[src/rtl/systolic_pkg.sv]
// Shared constants and state type for the 3x3 systolic array sequencer.
// Imported by the interface and by the controller.
package systolic_pkg;

    localparam int ARRAY_N = 3;
    localparam int NUM_W   = ARRAY_N * ARRAY_N;
    localparam int DW_DEF  = 16;

    typedef enum logic [2:0] {
        IDLE    = 3'd0,
        LOAD_W  = 3'd1,
        LATCH_W = 3'd2,
        STREAM  = 3'd3,
        DRAIN   = 3'd4,
        DONE    = 3'd5
    } state_e;

endpackage

[src/rtl/systolic_ctrl_if.sv]
// Job, weight, activation and array-side signals of the sequencer.
// master = environment side, slave = the controller.
interface systolic_ctrl_if
    import systolic_pkg::*;
#(
    parameter int DW    = DW_DEF,
    parameter int CNT_W = 8
);

    logic                     start;
    logic [CNT_W-1:0]         vec_count;
    logic                     busy;
    logic                     done;
    logic                     wt_valid;
    logic [DW-1:0]            wt_data;
    logic                     wt_ready;
    logic [NUM_W*DW-1:0]      weight_bus;
    logic                     weight_en;
    logic                     act_valid;
    logic [ARRAY_N*DW-1:0]    act_data;
    logic                     act_ready;
    logic [ARRAY_N*DW-1:0]    west_out;
    logic                     compute;
    logic [ARRAY_N*DW-1:0]    south_in;
    logic                     res_valid;
    logic [ARRAY_N*DW-1:0]    res_data;

    modport master (
        output start, vec_count, wt_valid, wt_data,
        output act_valid, act_data, south_in,
        input  busy, done, wt_ready, weight_bus, weight_en,
        input  act_ready, west_out, compute, res_valid, res_data
    );

    modport slave (
        input  start, vec_count, wt_valid, wt_data,
        input  act_valid, act_data, south_in,
        output busy, done, wt_ready, weight_bus, weight_en,
        output act_ready, west_out, compute, res_valid, res_data
    );

endinterface

[src/rtl/skew_line.sv]
// Fixed-depth delay line with asynchronous active-low clear.
// Used for the row skew and the column de-skew.
module skew_line #(
    parameter int DEPTH = 1,
    parameter int W     = 16
) (
    input  logic         clk,
    input  logic         rst_n,
    input  logic [W-1:0] d_i,
    output logic [W-1:0] d_o
);

    logic [DEPTH-1:0][W-1:0] pipe_q;

    // Shift one stage per cycle; stage 0 takes the input.
    always_ff @(posedge clk or negedge rst_n) begin
        if (!rst_n) begin
            pipe_q <= '0;
        end else begin
            pipe_q[0] <= d_i;
            for (int i = 1; i < DEPTH; i++) begin
                pipe_q[i] <= pipe_q[i-1];
            end
        end
    end

    assign d_o = pipe_q[DEPTH-1];

endmodule

[src/rtl/systolic_ctrl.sv]
// Sequencer for a 3x3 weight-stationary array: loads weights, streams
// skewed activations and re-aligns the bottom-row results.
module systolic_ctrl
    import systolic_pkg::*;
#(
    parameter int DW      = DW_DEF,
    parameter int ARR_LAT = 3,
    parameter int CNT_W   = 8
) (
    input  logic           clk,
    input  logic           rst,
    systolic_ctrl_if.slave bus
);

    localparam int TOK_N = ARR_LAT + 4;
    localparam int WI_W  = $clog2(NUM_W);

    localparam logic [2:0] S_IDLE   = IDLE;
    localparam logic [2:0] S_LOAD   = LOAD_W;
    localparam logic [2:0] S_LATCH  = LATCH_W;
    localparam logic [2:0] S_STREAM = STREAM;
    localparam logic [2:0] S_DRAIN  = DRAIN;
    localparam logic [2:0] S_DONE   = DONE;

    localparam logic [WI_W-1:0]  LAST_W = WI_W'(NUM_W - 1);
    localparam logic [WI_W-1:0]  ONE_W  = WI_W'(1);
    localparam logic [CNT_W-1:0] ONE_C  = CNT_W'(1);

    logic [2:0]                 state_q, state_d;
    logic [WI_W-1:0]            widx_q, widx_d;
    logic [CNT_W-1:0]           rem_q, rem_d;
    logic [NUM_W-1:0][DW-1:0]   wts_q, wts_d;
    logic [ARRAY_N-1:0][DW-1:0] in_q, in_d;
    logic [TOK_N-1:0]           tok_q, tok_d;
    logic [ARRAY_N-1:0][DW-1:0] res_q, res_d;
    logic [ARRAY_N-1:0][DW-1:0] west;
    logic [ARRAY_N-1:0][DW-1:0] south;
    logic [ARRAY_N-1:0][DW-1:0] dsk;
    logic                       wt_hs;
    logic                       act_hs;

    assign wt_hs  = bus.wt_valid & bus.wt_ready;
    assign act_hs = bus.act_valid & bus.act_ready;
    assign south  = bus.south_in;

    // Job sequencing, weight capture and remaining-vector count.
    always_comb begin
        state_d = state_q;
        widx_d  = widx_q;
        rem_d   = rem_q;
        wts_d   = wts_q;
        unique case (state_q)
            S_IDLE: begin
                if (bus.start) begin
                    rem_d   = bus.vec_count;
                    widx_d  = '0;
                    state_d = S_LOAD;
                end
            end
            S_LOAD: begin
                if (wt_hs) begin
                    wts_d[widx_q] = bus.wt_data;
                    widx_d        = widx_q + ONE_W;
                    if (widx_q == LAST_W) begin
                        state_d = S_LATCH;
                    end
                end
            end
            S_LATCH: begin
                state_d = (rem_q == '0) ? S_DRAIN : S_STREAM;
            end
            S_STREAM: begin
                if (act_hs) begin
                    rem_d = rem_q - ONE_C;
                    if (rem_q == ONE_C) begin
                        state_d = S_DRAIN;
                    end
                end
            end
            S_DRAIN: begin
                if (tok_q == '0) begin
                    state_d = S_DONE;
                end
            end
            S_DONE: begin
                state_d = S_IDLE;
            end
            default: begin
                state_d = S_IDLE;
            end
        endcase
    end

    // Skew input stage, token pipe and result capture.
    always_comb begin
        in_d  = act_hs ? bus.act_data : '0;
        tok_d = {tok_q[TOK_N-2:0], act_hs};
        res_d = tok_q[TOK_N-2] ? dsk : res_q;
    end

    // State and datapath registers.
    always_ff @(posedge clk or negedge rst) begin
        if (!rst) begin
            state_q <= S_IDLE;
            widx_q  <= '0;
            rem_q   <= '0;
            wts_q   <= '0;
            in_q    <= '0;
            tok_q   <= '0;
            res_q   <= '0;
        end else begin
            state_q <= state_d;
            widx_q  <= widx_d;
            rem_q   <= rem_d;
            wts_q   <= wts_d;
            in_q    <= in_d;
            tok_q   <= tok_d;
            res_q   <= res_d;
        end
    end

    for (genvar r = 0; r < ARRAY_N; r++) begin : g_row
        if (r == 0) begin : g_direct
            assign west[r] = in_q[r];
        end else begin : g_skew
            skew_line #(
                .DEPTH (r),
                .W     (DW)
            ) u_skew (
                .clk   (clk),
                .rst_n (rst),
                .d_i   (in_q[r]),
                .d_o   (west[r])
            );
        end
    end

    for (genvar c = 0; c < ARRAY_N; c++) begin : g_col
        if (c == ARRAY_N - 1) begin : g_direct
            assign dsk[c] = south[c];
        end else begin : g_deskew
            skew_line #(
                .DEPTH (ARRAY_N - 1 - c),
                .W     (DW)
            ) u_deskew (
                .clk   (clk),
                .rst_n (rst),
                .d_i   (south[c]),
                .d_o   (dsk[c])
            );
        end
    end

    assign bus.busy       = (state_q != S_IDLE);
    assign bus.done       = (state_q == S_DONE);
    assign bus.wt_ready   = (state_q == S_LOAD);
    assign bus.weight_en  = (state_q == S_LATCH);
    assign bus.act_ready  = (state_q == S_STREAM) && (rem_q != '0);
    assign bus.compute    = (state_q == S_STREAM) || (state_q == S_DRAIN);
    assign bus.weight_bus = wts_q;
    assign bus.west_out   = west;
    assign bus.res_valid  = tok_q[TOK_N-1];
    assign bus.res_data   = res_q;

endmodule
[src/flat_wrapper.sv]
// flat-port wrapper written by rule: the top's interface ports become plain ports
module systolic_ctrl_flat import systolic_pkg::*;
#(
    parameter int DW      = DW_DEF,
    parameter int ARR_LAT = 3,
    parameter int CNT_W   = 8
)
  (clk, rst, bus_start, bus_vec_count, bus_wt_valid, bus_wt_data, bus_act_valid, bus_act_data, bus_south_in, bus_busy, bus_done, bus_wt_ready, bus_weight_bus, bus_weight_en, bus_act_ready, bus_west_out, bus_compute, bus_res_valid, bus_res_data);
  systolic_ctrl_if #(.DW(DW), .CNT_W(CNT_W)) bus_i ();
  input  logic clk;
  input  logic rst;
  input wire logic [$bits(bus_i.start)-1:0] bus_start;
  input wire logic [$bits(bus_i.vec_count)-1:0] bus_vec_count;
  input wire logic [$bits(bus_i.wt_valid)-1:0] bus_wt_valid;
  input wire logic [$bits(bus_i.wt_data)-1:0] bus_wt_data;
  input wire logic [$bits(bus_i.act_valid)-1:0] bus_act_valid;
  input wire logic [$bits(bus_i.act_data)-1:0] bus_act_data;
  input wire logic [$bits(bus_i.south_in)-1:0] bus_south_in;
  output wire logic [$bits(bus_i.busy)-1:0] bus_busy;
  output wire logic [$bits(bus_i.done)-1:0] bus_done;
  output wire logic [$bits(bus_i.wt_ready)-1:0] bus_wt_ready;
  output wire logic [$bits(bus_i.weight_bus)-1:0] bus_weight_bus;
  output wire logic [$bits(bus_i.weight_en)-1:0] bus_weight_en;
  output wire logic [$bits(bus_i.act_ready)-1:0] bus_act_ready;
  output wire logic [$bits(bus_i.west_out)-1:0] bus_west_out;
  output wire logic [$bits(bus_i.compute)-1:0] bus_compute;
  output wire logic [$bits(bus_i.res_valid)-1:0] bus_res_valid;
  output wire logic [$bits(bus_i.res_data)-1:0] bus_res_data;
  assign bus_i.start = bus_start;
  assign bus_i.vec_count = bus_vec_count;
  assign bus_i.wt_valid = bus_wt_valid;
  assign bus_i.wt_data = bus_wt_data;
  assign bus_i.act_valid = bus_act_valid;
  assign bus_i.act_data = bus_act_data;
  assign bus_i.south_in = bus_south_in;
  assign bus_busy = bus_i.busy;
  assign bus_done = bus_i.done;
  assign bus_wt_ready = bus_i.wt_ready;
  assign bus_weight_bus = bus_i.weight_bus;
  assign bus_weight_en = bus_i.weight_en;
  assign bus_act_ready = bus_i.act_ready;
  assign bus_west_out = bus_i.west_out;
  assign bus_compute = bus_i.compute;
  assign bus_res_valid = bus_i.res_valid;
  assign bus_res_data = bus_i.res_data;
  systolic_ctrl #(.DW(DW), .ARR_LAT(ARR_LAT), .CNT_W(CNT_W)) u_core (.clk(clk), .rst(rst), .bus(bus_i));
endmodule
[config.mk]
export PLATFORM = asap7
export DESIGN_NAME = systolic_ctrl_flat
export DESIGN_NICKNAME = d
export VERILOG_FILES = /design/src/rtl/systolic_pkg.sv /design/src/rtl/systolic_ctrl_if.sv /design/src/rtl/skew_line.sv /design/src/rtl/systolic_ctrl.sv /design/src/flat_wrapper.sv
export SDC_FILE = /design/constraint.sdc
export NUM_CORES = 1
export LEC_CHECK = 0
export ABC_AREA = 1
export BUFFER_PORTS_ARGS = -buffer_cell BUFx2_ASAP7_75t_R
export CAP_MARGIN = 0
export CORE_ASPECT_RATIO = 0.6
export CORE_MARGIN = 1.2
export CORE_UTILIZATION = 43
export CORNER = TC
export CTS_BUF_LIST = BUFx8_ASAP7_75t_R
export CTS_CLUSTER_DIAMETER = 30
export DETAILED_ROUTE_END_ITERATION = 8
export GPL_TIMING_DRIVEN = 0
export HOLD_SLACK_MARGIN = 3.0
export PLACE_DENSITY = 0.65
export SYNTH_ARGS = -nofsm -noshare
export SYNTH_HDL_FRONTEND = slang
export SYNTH_SLANG_ARGS = --single-unit
export TNS_END_PERCENT = 10
[constraint.sdc]
# times in ps, capacitances in fF
create_clock -name clk -period 270 [get_ports clk]
set_input_delay 13.5 -clock clk [delete_from_list [all_inputs] [get_ports clk]]
set_output_delay 13.5 -clock clk [all_outputs]
set_load 10 [all_outputs]
==> flow_results.org, run 1 <==
** Status
- Outcome :: finished with violations
- The checks that failed: negative setup slack.

** Power and ir drop
- Share of power burned in registers :: 0.285
- Pint :: 0.00379 W
- Clk pwr share :: 0.161
- The analysis attributes to net switching a power of 0.00357 W.
- The share of total power dissipated in combinational logic is 0.554.
- IR analysis of the VDD net gives a maximum drop of 15500 uV.
- Leakage dissipation :: 229 nW
- Of the total power, the share spent switching nets is 0.485.
- Total design power :: 0.00736 W
- Power spread over the standard cell area amounts to 22900 mW/mm^2.

** Routing
- The count of nets left with antenna violations once routing finished came out at 0.
- After detailed routing, the number of remaining DRC violations is 0.
- After detailed routing, the wire length on M2 is 2030 um.
- M3 wirelength from detailed routing :: 2890 um
- Wire length on M4 :: 540 um
- The first routing iteration left 301 violations.
- The first detailed-routing pass ran for 4 iterations.
- The final route contains 17.3k vias.
- Mean number of vias per cell :: 5.97
- Dividing the detail-routed wire length by the instance count gives 2.02 um.
- Routed wire length :: 5850 um

** Timing
- The final count of hold timing violations was 0.
- RSZ-0062 raised after global routing :: true
- The clock arrives with 6.19 ps of skew.
- Setup violations remaining at the end of the flow were counted as 134.
- Period minus WS final :: 291 ps
- Worst-margin pin slew :: 233 ps
- Min setup slack post-route :: -20.7 ps
- Portion of the clock cycle consumed by the worst path in the final layout :: 1.08
- Measured against its own limit, the worst slew margin works out to 0.273.
- Fmax achieved :: 3440 MHz
- For the final routed database, the setup TNS stands at -1380 ps.
- Count of final max-slew check failures :: 0

** Min path
- In this run the worst hold path is classified as primary input to flip-flop.

** Die
- After floorplanning, the core was divided into 63 placement rows.
- Total I/O pin count :: 372
- Width of the die :: 31.4 um
- The die covers 623 um^2.
- Effective utilization at floorplan :: 0.441
- The die is 19.8 um tall.
- Placeable core region :: 493 um^2

** Layout
- NumNets Final :: 2841
- After filler insertion, the fill cell instance count of the layout stands at 2395.
- Of the cells placed in the final design, the portion with a size suffix greater than 1 is 0.407.
- Summing all flip-flop and latch instances after layout gives 136 um^2.
- Multi-input gate area in the final layout :: 61.0 um^2
- Antenna Diode Count :: 0
- From synthesis to final layout, the design area changed by 47.9%.
- Post-layout util :: 0.653

** Flow run
- Max-cap violations :: 0

** Synthesis
- Synthesis produced a netlist whose cell count is 1399.
- Synth Warn # :: 1
- Most repeated cell in the gate-level netlist after synthesis :: DFFASRHQNx1_ASAP7_75t_R
- The synthesized netlist occupies a cell area of 218 um^2.
- After synthesis, the mean cell area works out to 0.156 um^2.
- Yosys top cell by area :: DFFASRHQNx1_ASAP7_75t_R
- Most frequent cells after synthesis :: DFFASRHQNx1_ASAP7_75t_R, INVx1_ASAP7_75t_R, NOR2x1_ASAP7_75t_R, NAND2x1_ASAP7_75t_R, OAI21x1_ASAP7_75t_R
- The number of different library cells used by synthesis comes to 29.
- Share of async-settable or async-resettable flops after synthesis :: 1.00
- Sequential fraction of the synthesis area :: 0.624
- Register bit count reported by yosys :: 358
- Fraction of synthesized cell area taken by the top area cell type :: 0.624
- By area the synthesized netlist is led by DFFASRHQNx1_ASAP7_75t_R, INVx1_ASAP7_75t_R, NOR2x1_ASAP7_75t_R.
- For this run, the leading register cell type out of synthesis is DFFASRHQNx1_ASAP7_75t_R.

** CTS
- The clock reaches the later pin of the worst-skew pair after 85 ps.
- Number of H-tree branching levels :: 2
- TritonCTS built the clock tree.
- Clock tree synthesis selected as its root buffer the cell BUFx8_ASAP7_75t_R.
- Clk slew on worst S/H paths :: 16 ps
- # clock sinks :: 358
- Counting along the longest clock path gives a buffer depth of 3.
- The number of clock buffers added by TritonCTS is 40.

** Critical path
- Startpoint Class :: flip-flop
- The worst setup path is captured at a flip-flop.
- At the worst endpoint, the required time is 335 ps.
- Critical path class :: flip-flop to flip-flop
- CP Max Fanout :: 6
- WP data arrival :: 356 ps

** Place
- HPWL after detailed placement :: 3770 um
- During placement, the flow inserted port buffers numbering 371.
- At the placement stage, the worst setup path has a slack of -41.0 ps.
- GP Congestion :: 0.568

** Global route
- Entering global routing, the biggest net connects 98 pins.
- Global-route wire length before repair :: 8910 um
- Global router's overall resource usage :: 0.113
- Gr ovfl total :: 0
- Via count of the first global-routing pass :: 16.6k
[layout make-up]
| cell class | instances | area share |
|---|---|---|
| buffer | 74 | 0.0277 |
| clock buffer | 48 | 0.0261 |
| clock inverter | 22 | 0.00471 |
| inverter | 360 | 0.0495 |
| multi-input combinational | 606 | 0.189 |
| sequential | 358 | 0.422 |
| tap | 158 | 0.0143 |
| tie | 358 | 0.0486 |
| timing repair buffer | 918 | 0.218 |
[path summary, 6_finish.rpt]
check,startpoint,end,slack [ps],cells after the start
worst max-delay path,u_core.state_q[1],u_core.bus.weight_bus[62],-21,9
worst min-delay path,bus_act_valid,u_core.bus.west_out[5],10,4
worst max register to register,u_core.state_q[1],u_core.bus.weight_bus[62],-21,9
worst min register to register,u_core.g_col[0].g_deskew.u_deskew.pipe_q[7],u_core.g_col[0].g_deskew.u_deskew.d_o[7],43,1
max in group asynchronous,rst,u_core.bus.weight_bus[33],53,8
min in group asynchronous,rst,u_core.bus.res_data[28],17,6
[flip-flops by register name (all words and copies together), names as in the netlist, 16 cells and up]
name and cells:
u_core.bus.res_data 48, u_core.bus.weight_bus 144, u_core.bus.west_out 16, u_core.g_col.g_deskew.u_deskew.d_o 32, u_core.g_col.g_deskew.u_deskew.pipe_q 16, u_core.g_row.g_skew.u_skew.d_o 32
u_core.g_row.g_skew.u_skew.pipe_q 16, u_core.in_q 32
[timing repair]
item,4_1_cts,5_1_grt
setup buffers,32,8
cloned,3,4
hold buffers,479,19
endpoints found under the setup margin,209,188
endpoints found under the hold margin,352,20
pin swaps,17,19
[metal layers]
metal / global-route usage / up-vias / share of wire
M2: 0.247 / 9417 / 0.35
M5: 0.0399 / 2 / 0.068
M4: 0.0278 / 368 / 0.092
M7: 0 / - / 0
M6: 0 / 0 / 0
M1: - / 6362 / -
M3: 0.237 / 1186 / 0.49
[critical path, stage by stage (launching register included)]
cell and delay (ps):
DFFASRHQNx1_ASAP7_75t_R 65, BUFx3_ASAP7_75t_R 30, NAND3x2_ASAP7_75t_R 22, NOR2x2_ASAP7_75t_R 18, AND3x1_ASAP7_75t_R 23, BUFx6f_ASAP7_75t_R 24
NAND2x2_ASAP7_75t_R 24, BUFx6f_ASAP7_75t_R 29, NOR2x1_ASAP7_75t_R 14, NOR2x1_ASAP7_75t_R 12
[power by group through the flow]
stage               logic, W  clock network [W]  registers (W)
CTS                  0.00402            0.00120        0.00210
global placement     0.00364                  0        0.00214
floorplan            0.00294                  0        0.00212
global route         0.00423            0.00125        0.00212
detailed placement   0.00367                  0        0.00214
finish               0.00408            0.00119        0.00210
[layout by cell type (no fill, tap or decap), types with 3 or more instances in the layout]
| cell | Yosys | routed |
|---|---|---|
| OR3x1_ASAP7_75t_R | 6 | 6 |
| NAND2x1_ASAP7_75t_R | 131 | 123 |
| NAND3x1_ASAP7_75t_R | 3 | 3 |
| INVx1_ASAP7_75t_R | 356 | 365 |
| AND3x1_ASAP7_75t_R | 52 | 51 |
| INVx3_ASAP7_75t_R | 2 | 7 |
| OA21x2_ASAP7_75t_R | 18 | 18 |
| INVx2_ASAP7_75t_R | 2 | 7 |
| AOI21x1_ASAP7_75t_R | 57 | 57 |
| XOR2x2_ASAP7_75t_R | 3 | 3 |
| BUFx6f_ASAP7_75t_R | 8 | 30 |
| BUFx8_ASAP7_75t_R | 0 | 50 |
| TIEHIx1_ASAP7_75t_R | 1 | 358 |
| OAI21x1_ASAP7_75t_R | 97 | 97 |
| DFFASRHQNx1_ASAP7_75t_R | 358 | 358 |
| BUFx2_ASAP7_75t_R | 49 | 900 |
| BUFx3_ASAP7_75t_R | 16 | 37 |
| AO21x1_ASAP7_75t_R | 55 | 55 |
| BUFx12f_ASAP7_75t_R | 0 | 13 |
| BUFx4f_ASAP7_75t_R | 2 | 7 |
| NOR2x1_ASAP7_75t_R | 161 | 151 |
| BUFx24_ASAP7_75t_R | 0 | 3 |
| NAND2x2_ASAP7_75t_R | 5 | 14 |
| NOR2x2_ASAP7_75t_R | 4 | 14 |
[through the flow]
step	hold slack, ps	area (um^2)	instances
global placement	18.9	265	2285
floorplan	-7.66	233	1756
global route	4.58	322	2902
CTS	-7.88	317	2871
detailed placement	19.0	267	2288
finish	9.94	322	2902
[logic make-up (layout without fill, tap and decap cells)]
family	after synthesis	count (layout)	synth area share
DFF	358	358	0.624
and+or+nand+nor	372	373	0.157
xor gates and xnor gates	3	3	0.00221
other	1	358	0.000201
buffers and inverters	435	1422	0.102
AOI/OAI and AO/OA	230	230	0.115
Note: power is estimated with default switching activity, not from simulation.
==> run 2, diff against run 1 <==
--- a/config.mk
+++ b/config.mk
@@ -6,7 +6,7 @@
 export NUM_CORES = 1
 export LEC_CHECK = 0
 export ABC_AREA = 1
-export BUFFER_PORTS_ARGS = -buffer_cell BUFx2_ASAP7_75t_R
+export BUFFER_PORTS_ARGS = -buffer_cell BUFx4_ASAP7_75t_R
 export CAP_MARGIN = 0
 export CORE_ASPECT_RATIO = 0.6
 export CORE_MARGIN = 1.2
==> flow_results.org, run 2 (synthesized netlist as in run 1, its figures left out) <==
** Status
- The run finished, with violations left.
- Violated checks :: max-slew violations, negative setup slack

** Routing
- Wire length on M4 :: 518 um
- For this block, wires on M2 add up to 2000 um.
- After detailed routing, the average wire length per cell comes to 1.98 um.
- Total number of vias :: 17.2k
- Initial detailed-routing violation count :: 341
- Total DRC errors in the routed layout :: 0
- M3 wirelength from detailed routing :: 2860 um
- Once detail routing completed, the nets flagged for antenna violations numbered 0.
- Mean number of vias per cell :: 5.95
- Pre-Repair DR Iteration Count :: 4
- Routed wire length :: 5720 um

** Timing
- The final count of hold timing violations is 0.
- Measured against its own limit, the worst slew margin works out to -0.128.
- Min setup slack post-route :: -15.7 ps
- Fmax achieved :: 3500 MHz
- The number of max-slew violations in the final report came to 48.
- Hold is met by 7.57 ps.
- For the pin with the worst max-slew slack, the measured transition is 361 ps.
- Portion of the clock cycle consumed by the worst path in the final layout :: 1.06
- Maximum clock skew at final layout :: 6.30 ps
- Setup repair after global routing could not meet its margin everywhere.
- Subtracting the final worst setup slack from the clock period gives 286 ps.
- Final setup vio count :: 115
- Setup TNS :: -669 ps

** CTS
- Clock Root Buffer :: BUFx8_ASAP7_75t_R
- TritonCTS clock tree :: done
- Number of H-tree branching levels :: 2
- After clock tree synthesis, the clock-pin slew on the worst setup and hold paths is 17 ps.
- Counting along the longest clock path gives a buffer depth of 3.
- Worst-skew pair later-pin latency :: 86 ps
- Counting the buffers created by CTS gives 41.
- The tree built by TritonCTS fans out to 358 sinks.

** Min path
- In this run the most critical hold path is launched from bus_vec_count[5].
- Hold EP :: u_core.rem_q[5]
- Class of the most critical hold timing path :: primary input to flip-flop
- Counting instances, the worst hold path has a depth of 7.

** Flow run
- Across the run, the number of max-cap violations was 0.

** Layout
- Summing all flip-flop and latch instances after layout gives 136 um^2.
- Multi-input gate area in the final layout :: 61.2 um^2
- NumNets Final :: 2836
- Synth-to-layout area growth :: 53.2%
- For this run, the number of standard cells in the final layout without fillers is 2895.
- Antenna Diode Count :: 0
- Most common cell after layout, fill and taps aside :: BUFx2_ASAP7_75t_R
- Flip-flop count of the largest register, all copies and words added :: 144
- In the final layout, the share of cells above drive strength 1 is 0.407.
- Layout filler cell count :: 2364
- The library cells used most frequently in the layout, excluding fill and tap cells, are BUFx2_ASAP7_75t_R, BUFx4_ASAP7_75t_R, INVx1_ASAP7_75t_R.
- Layout Cell Area excl Fill :: 333 um^2

** Critical path
- By startpoint and endpoint, the worst setup path is classified as flip-flop to flip-flop.
- Kind of capture point of the worst setup path :: flip-flop
- Setup slack on the worst reg-to-reg path comes out at -16 ps.
- Launch instance of the worst register-to-register path :: u_core.state_q[2]
- Required time at the worst-slack endpoint :: 335 ps
- Crit Reg-Reg Endpoint :: u_core.bus.weight_bus[63]
- WP data arrival :: 351 ps
- In this run the worst path has a maximum fanout of 6.
- STA classifies the critical path startpoint as a flip-flop.
- Cell count of the worst reg-to-reg path :: 9

** Global route
- The layer flagged by global routing as most heavily used is M2.
- Global-route wire length before repair :: 8720 um
- Global router's overall resource usage :: 0.110
- Pin count of the biggest net entering global routing :: 112
- The total overflow left after global routing is 0.
- In the global route stage, M4 resource usage came out at 0.0277.
- M3 global-route usage :: 0.234
- For this run, global-route usage on M2 was measured as 0.244.
- The via count of the first global-routing pass came to 16.4k.

** Die
- The die is 31.4 um wide.
- The floorplan has 63 rows.
- The initial utilization of the core area, before any placement, comes to 0.441.
- The die covers 623 um^2.
- Total I/O pin count :: 372
- Placeable core region :: 493 um^2
- Die height :: 19.8 um

** Power and ir drop
- Maximum VDD drop :: 15500 uV
- The internal portion of the total power is 0.00410 W.
- Of the total power, the clock network draws 0.160.
- Net switching component of the power :: 0.00356 W
- Sw Ratio :: 0.464
- Leakage dissipation :: 255 nW
- Share of power burned in registers :: 0.273
- Pwr/cell area :: 23000 mW/mm^2
- Fraction of power consumed by combinational cells :: 0.567

** Place
- Cell area after placement :: 277 um^2
- HPWL after detailed placement :: 3810 um
- In this run the tool buffered the top-level ports with 371 buffer cells.
- GP Congestion :: 0.573
- In this run, placement finished with an instance count of 2288.
[run 2: worst max-delay path, cell delays in order, from the launching register on]
cell and delay, ps:
DFFASRHQNx1_ASAP7_75t_R 61, BUFx3_ASAP7_75t_R 28, NAND3x2_ASAP7_75t_R 23, NOR2x2_ASAP7_75t_R 19
AND3x1_ASAP7_75t_R 24, BUFx6f_ASAP7_75t_R 23, NAND2x2_ASAP7_75t_R 24, BUFx3_ASAP7_75t_R 31
NOR2x1_ASAP7_75t_R 14, NOR2x1_ASAP7_75t_R 13
[run 2: final cells by class]
cell class              instances  area share
repair buffers                912       0.242
well taps                     158      0.0138
multi-input cells             606       0.184
tie cells                     358      0.0470
clock buffers                  52      0.0273
inverters                     360      0.0481
plain buffers                  74      0.0280
flip-flops and latches        358       0.407
clock inverters                17     0.00293
[run 2: metrics by stage]
step | total power (W) | utilization | setup slack, ps
after floorplan | 0.00506 | - | -11.6
after global placement | 0.00605 | 0.559 | -112
after detailed placement | 0.00608 | 0.562 | -38.5
after CTS | 0.00763 | 0.670 | -18.9
after global routing | 0.00790 | 0.676 | -28.6
final | 0.00767 | 0.676 | -15.7
[run 2: power groups by stage]
stage	clock network [W]	logic [W]	registers (W)
floorplan	0	0.00294	0.00212
global placement	0	0.00392	0.00214
detailed placement	0	0.00394	0.00213
CTS	0.00124	0.00430	0.00209
global route	0.00129	0.00450	0.00211
finish	0.00123	0.00435	0.00209
[run 2: how the worst max path moves through the flow]
stage	cells past startpoint	to	from
5_1_grt	6	bus_act_ready	u_core.rem_q[1]
6_report	9	u_core.bus.weight_bus[63]	u_core.state_q[2]
3_3_place_gp	1	u_core.bus.weight_bus[39]	rst
2_1_floorplan	9	u_core.bus.weight_bus[48]	u_core.state_q[0]
3_5_place_dp	9	u_core.bus.weight_bus[113]	u_core.state_q[0]
4_1_cts	6	bus_act_ready	u_core.rem_q[2]
[run 2: per-layer routing]
layer  vias up  part of all wire
M6           0                 0
M2        9402              0.35
M5           2             0.059
M4         370             0.091
M1        6350                 -
M7           -                 0
M3        1114              0.50
[run 2: what timing repair did]
action | in CTS | in global routing
hold buffers | 481 | 2
endpoints found under the setup margin | 209 | 160
setup buffers | 35 | 11
gates cloned | 8 | 2
endpoints found under the hold margin | 405 | 2
pin swaps | 25 | 15
==> run 3, diff against run 2 <==
--- a/config.mk
+++ b/config.mk
@@ -12,7 +12,7 @@
 export CORE_MARGIN = 1.2
 export CORE_UTILIZATION = 43
 export CORNER = TC
-export CTS_BUF_LIST = BUFx8_ASAP7_75t_R
+export CTS_BUF_LIST = BUFx4_ASAP7_75t_R BUFx8_ASAP7_75t_R BUFx16f_ASAP7_75t_R
 export CTS_CLUSTER_DIAMETER = 30
 export DETAILED_ROUTE_END_ITERATION = 8
 export GPL_TIMING_DRIVEN = 0
==> flow_results.org, run 3 (synthesized netlist as in run 1, its figures left out) <==
** Critical path
- Startpoint Class :: flip-flop
- Number of buffers and inverters on the critical path :: 3
- Peak per-stage delay on the critical path :: 65 ps
- In this run the worst path has a maximum fanout of 6.
- Broken down by cell family, the worst path's largest delay share belongs to simple AND/OR/NAND/NOR gates.
- Kind of capture point of the worst setup path :: flip-flop
- The worst setup path is of the flip-flop to flip-flop kind.
- WP data arrival :: 361 ps
- Required time at the worst-slack endpoint :: 337 ps
- Critical-path top delay cell :: DFFASRHQNx1_ASAP7_75t_R
- Cell-by-cell listing of the critical path :: BUFx3, NAND3x2, NOR2x2, AND3x1, BUFx6f, NAND2x2, BUFx6f, NOR2x2, NOR2x1

** Routing
- After detailed routing, the M3 layer carries 2870 um of wire.
- Summed over all nets, wire length on M4 after detailed routing comes to 439 um.
- WL M2 :: 1980 um
- The detailed router placed 16.9k vias in this run.
- Final routed wire length divided by cell count :: 1.96 um
- Summed over all layers, the routed wires come to 5630 um.
- In the routed design, unresolved DRC markers number 0.
- In the routed layout, each cell is associated on average with a via count of 5.90.
- After the first detailed-routing iteration, the DRC count stood at 330.
- Pre-Repair DR Iteration Count :: 5
- Remaining antenna violation count :: 0

** Layout
- Relative to the synthesized area, the layout overhead comes to 52.0%.
- NumNets Final :: 2821
- Leaving out fill and tap cells, the most frequent cell in the layout is BUFx2_ASAP7_75t_R.
- 0 antenna diodes ended up in the layout.
- Most used cells in the layout excluding fill and tap cells :: BUFx2_ASAP7_75t_R, BUFx4_ASAP7_75t_R, DFFASRHQNx1_ASAP7_75t_R, TIEHIx1_ASAP7_75t_R, INVx1_ASAP7_75t_R
- Flip-flop count of the largest register, all copies and words added :: 144
- Proportion of layout cells with a drive suffix above 1 :: 0.405

** CTS
- Worst-skew pair later-pin latency :: 92 ps
- Clock-pin slew was measured on the worst setup and hold paths at 21 ps.
- TritonCTS built the clock tree.
- Number of H-tree branching levels :: 1
- Buffers inserted during clock tree synthesis total 19.
- The longest clock path from root to sink contains 3 buffers.
- # clock sinks :: 358
- CTS placed an instance of BUFx8_ASAP7_75t_R at the clock tree root.

** Power and ir drop
- Of the total power, registers draw 0.278.
- The analysis attributes to net switching a power of 0.00356 W.
- For this design the ratio of total power to cell area is 22700 mW/mm^2.
- Sw Ratio :: 0.473
- Across the VDD grid, the largest voltage drop is 15500 uV.
- In this run the static leakage power is 252 nW.
- Pint :: 0.00396 W
- Clk pwr share :: 0.141
- Of the total power, combinational logic draws 0.580.

** Timing
- Timing would allow up to 3400 MHz.
- At the pin with the least slew margin, the transition time is 271 ps.
- Setup repair after global routing could not meet its margin everywhere.
- Final count of hold timing violations :: 0
- Count of final max-slew check failures :: 0
- Final setup vio count :: 161
- The worst pin sits at a relative slew slack of 0.153.
- Portion of the clock cycle consumed by the worst path in the final layout :: 1.09
- Across all hold checks on the routed design, the worst slack comes to 6.24 ps.
- Maximum clock skew at final layout :: 10.2 ps
- The smallest clock period supported by the final layout is computed as 294 ps.
- Min setup slack post-route :: -24.1 ps

** Global route
- Pin count of the biggest net entering global routing :: 112
- Across every metal layer, demand over resource in global routing totals 0.106.
- The via count of the first global-routing pass came to 15.9k.
- After global routing the overflow that remains totals 0.
- The first global-routing pass estimated 8510 um of wire.

** Die
- The die is 31.4 um wide.
- 372 I/O pins were placed.
- Overall die area :: 623 um^2
- The core region is 493 um^2.
- The initial utilization of the core area, before any placement, comes to 0.441.
- Row generation in the floorplan step produced 63 rows.
- In this run the vertical extent of the chip is 19.8 um.

** Place
- HPWL after detailed placement :: 3810 um
- GP Congestion :: 0.573
- Timing analysis after detailed placement gives a worst setup slack of -38.5 ps.
- Buffers placed on the I/O ports in this run total 371.

** Status
- Violated checks :: negative setup slack
- Outcome :: finished with violations

** Flow run
- Max-cap violations :: 0

** Min path
- Class of the most critical hold timing path :: primary input to flip-flop
[run 3: changes by cell type in the layout (fill, tap and decap cells not counted), moves of 4 or more]
cell                 change
BUFx6f_ASAP7_75t_R       -4
BUFx16f_ASAP7_75t_R     +16
BUFx3_ASAP7_75t_R        -5
BUFx8_ASAP7_75t_R       -46
NAND2x2_ASAP7_75t_R      -4
BUFx2_ASAP7_75t_R       +14
INVx1_ASAP7_75t_R       -13
NAND2x1_ASAP7_75t_R      +4
[run 3: power groups by stage]
stage          clock, W  combinational (W)  sequential, W
6_report        0.00106            0.00436        0.00209
4_1_cts         0.00107            0.00428        0.00209
2_1_floorplan         0            0.00294        0.00212
5_1_grt         0.00111            0.00451        0.00211
3_5_place_dp          0            0.00394        0.00213
3_3_place_gp          0            0.00392        0.00214
[run 3: path summary, 6_finish.rpt]
path                       slack [ps]  cells after the start                                        to         startpoint
max reg2reg                       -24                      9                 u_core.bus.weight_bus[61]  u_core.state_q[2]
max                               -24                      9                 u_core.bus.weight_bus[61]  u_core.state_q[2]
min in group asynchronous          20                      7  u_core.g_col[1].g_deskew.u_deskew.d_o[8]                rst
max in group asynchronous          -6                      9                 u_core.bus.weight_bus[42]                rst
min reg2reg                        38                      1  u_core.g_row[2].g_skew.u_skew.pipe_q[13]    u_core.in_q[45]
min                                 6                      7                           u_core.rem_q[6]   bus_vec_count[6]
[run 3: layer usage]
| metal | track usage | up-vias | share of wire |
|---|---|---|---|
| M1 | - | 6306 | - |
| M2 | 0.237 | 9254 | 0.35 |
| M3 | 0.229 | 1031 | 0.51 |
| M4 | 0.0231 | 320 | 0.078 |
| M5 | 0.0305 | 0 | 0.059 |
| M6 | 0 | 0 | 0 |
| M7 | 0 | - | 0 |
[run 3: what timing repair did]
item / 4_1_cts / 5_1_grt
hold buffers: 473 / 21
cloned: 7 / 1
endpoints found under the setup margin: 209 / 177
setup buffers: 34 / 10
hold endpoints to repair: 405 / 21
pin swaps: 16 / 28
[run 3: stage by stage]
| stage | cell area, um^2 | total power [W] | utilization | cells | setup TNS (ps) |
|---|---|---|---|---|---|
| global route | 331 | 0.00774 | 0.670 | 2867 | -2484 |
| floorplan | 233 | 0.00506 | - | 1756 | -1140 |
| global placement | 276 | 0.00605 | 0.559 | 2285 | -34216 |
| finish | 331 | 0.00752 | 0.670 | 2867 | -1414 |
| CTS | 327 | 0.00744 | 0.662 | 2835 | -738 |
| detailed placement | 277 | 0.00608 | 0.562 | 2288 | -6169 |
[run 3: cell type report]
class / count / area [um^2]
fill: 2363 / 163
sequential: 358 / 136
timing repair buffer: 919 / 81.2
multi-input combinational: 606 / 61.1
inverter: 360 / 16.1
tie: 358 / 15.7
buffer: 74 / 9.19
clock buffer: 24 / 6.39
tap: 158 / 4.61
clock inverter: 10 / 0.831
[run 3: worst reg2reg max path: cells and delay by family (launching register included)]
family	cells	stage delay [ps]
DFF	1	65
buffers and inverters	3	86
and+or+nand+nor	6	118
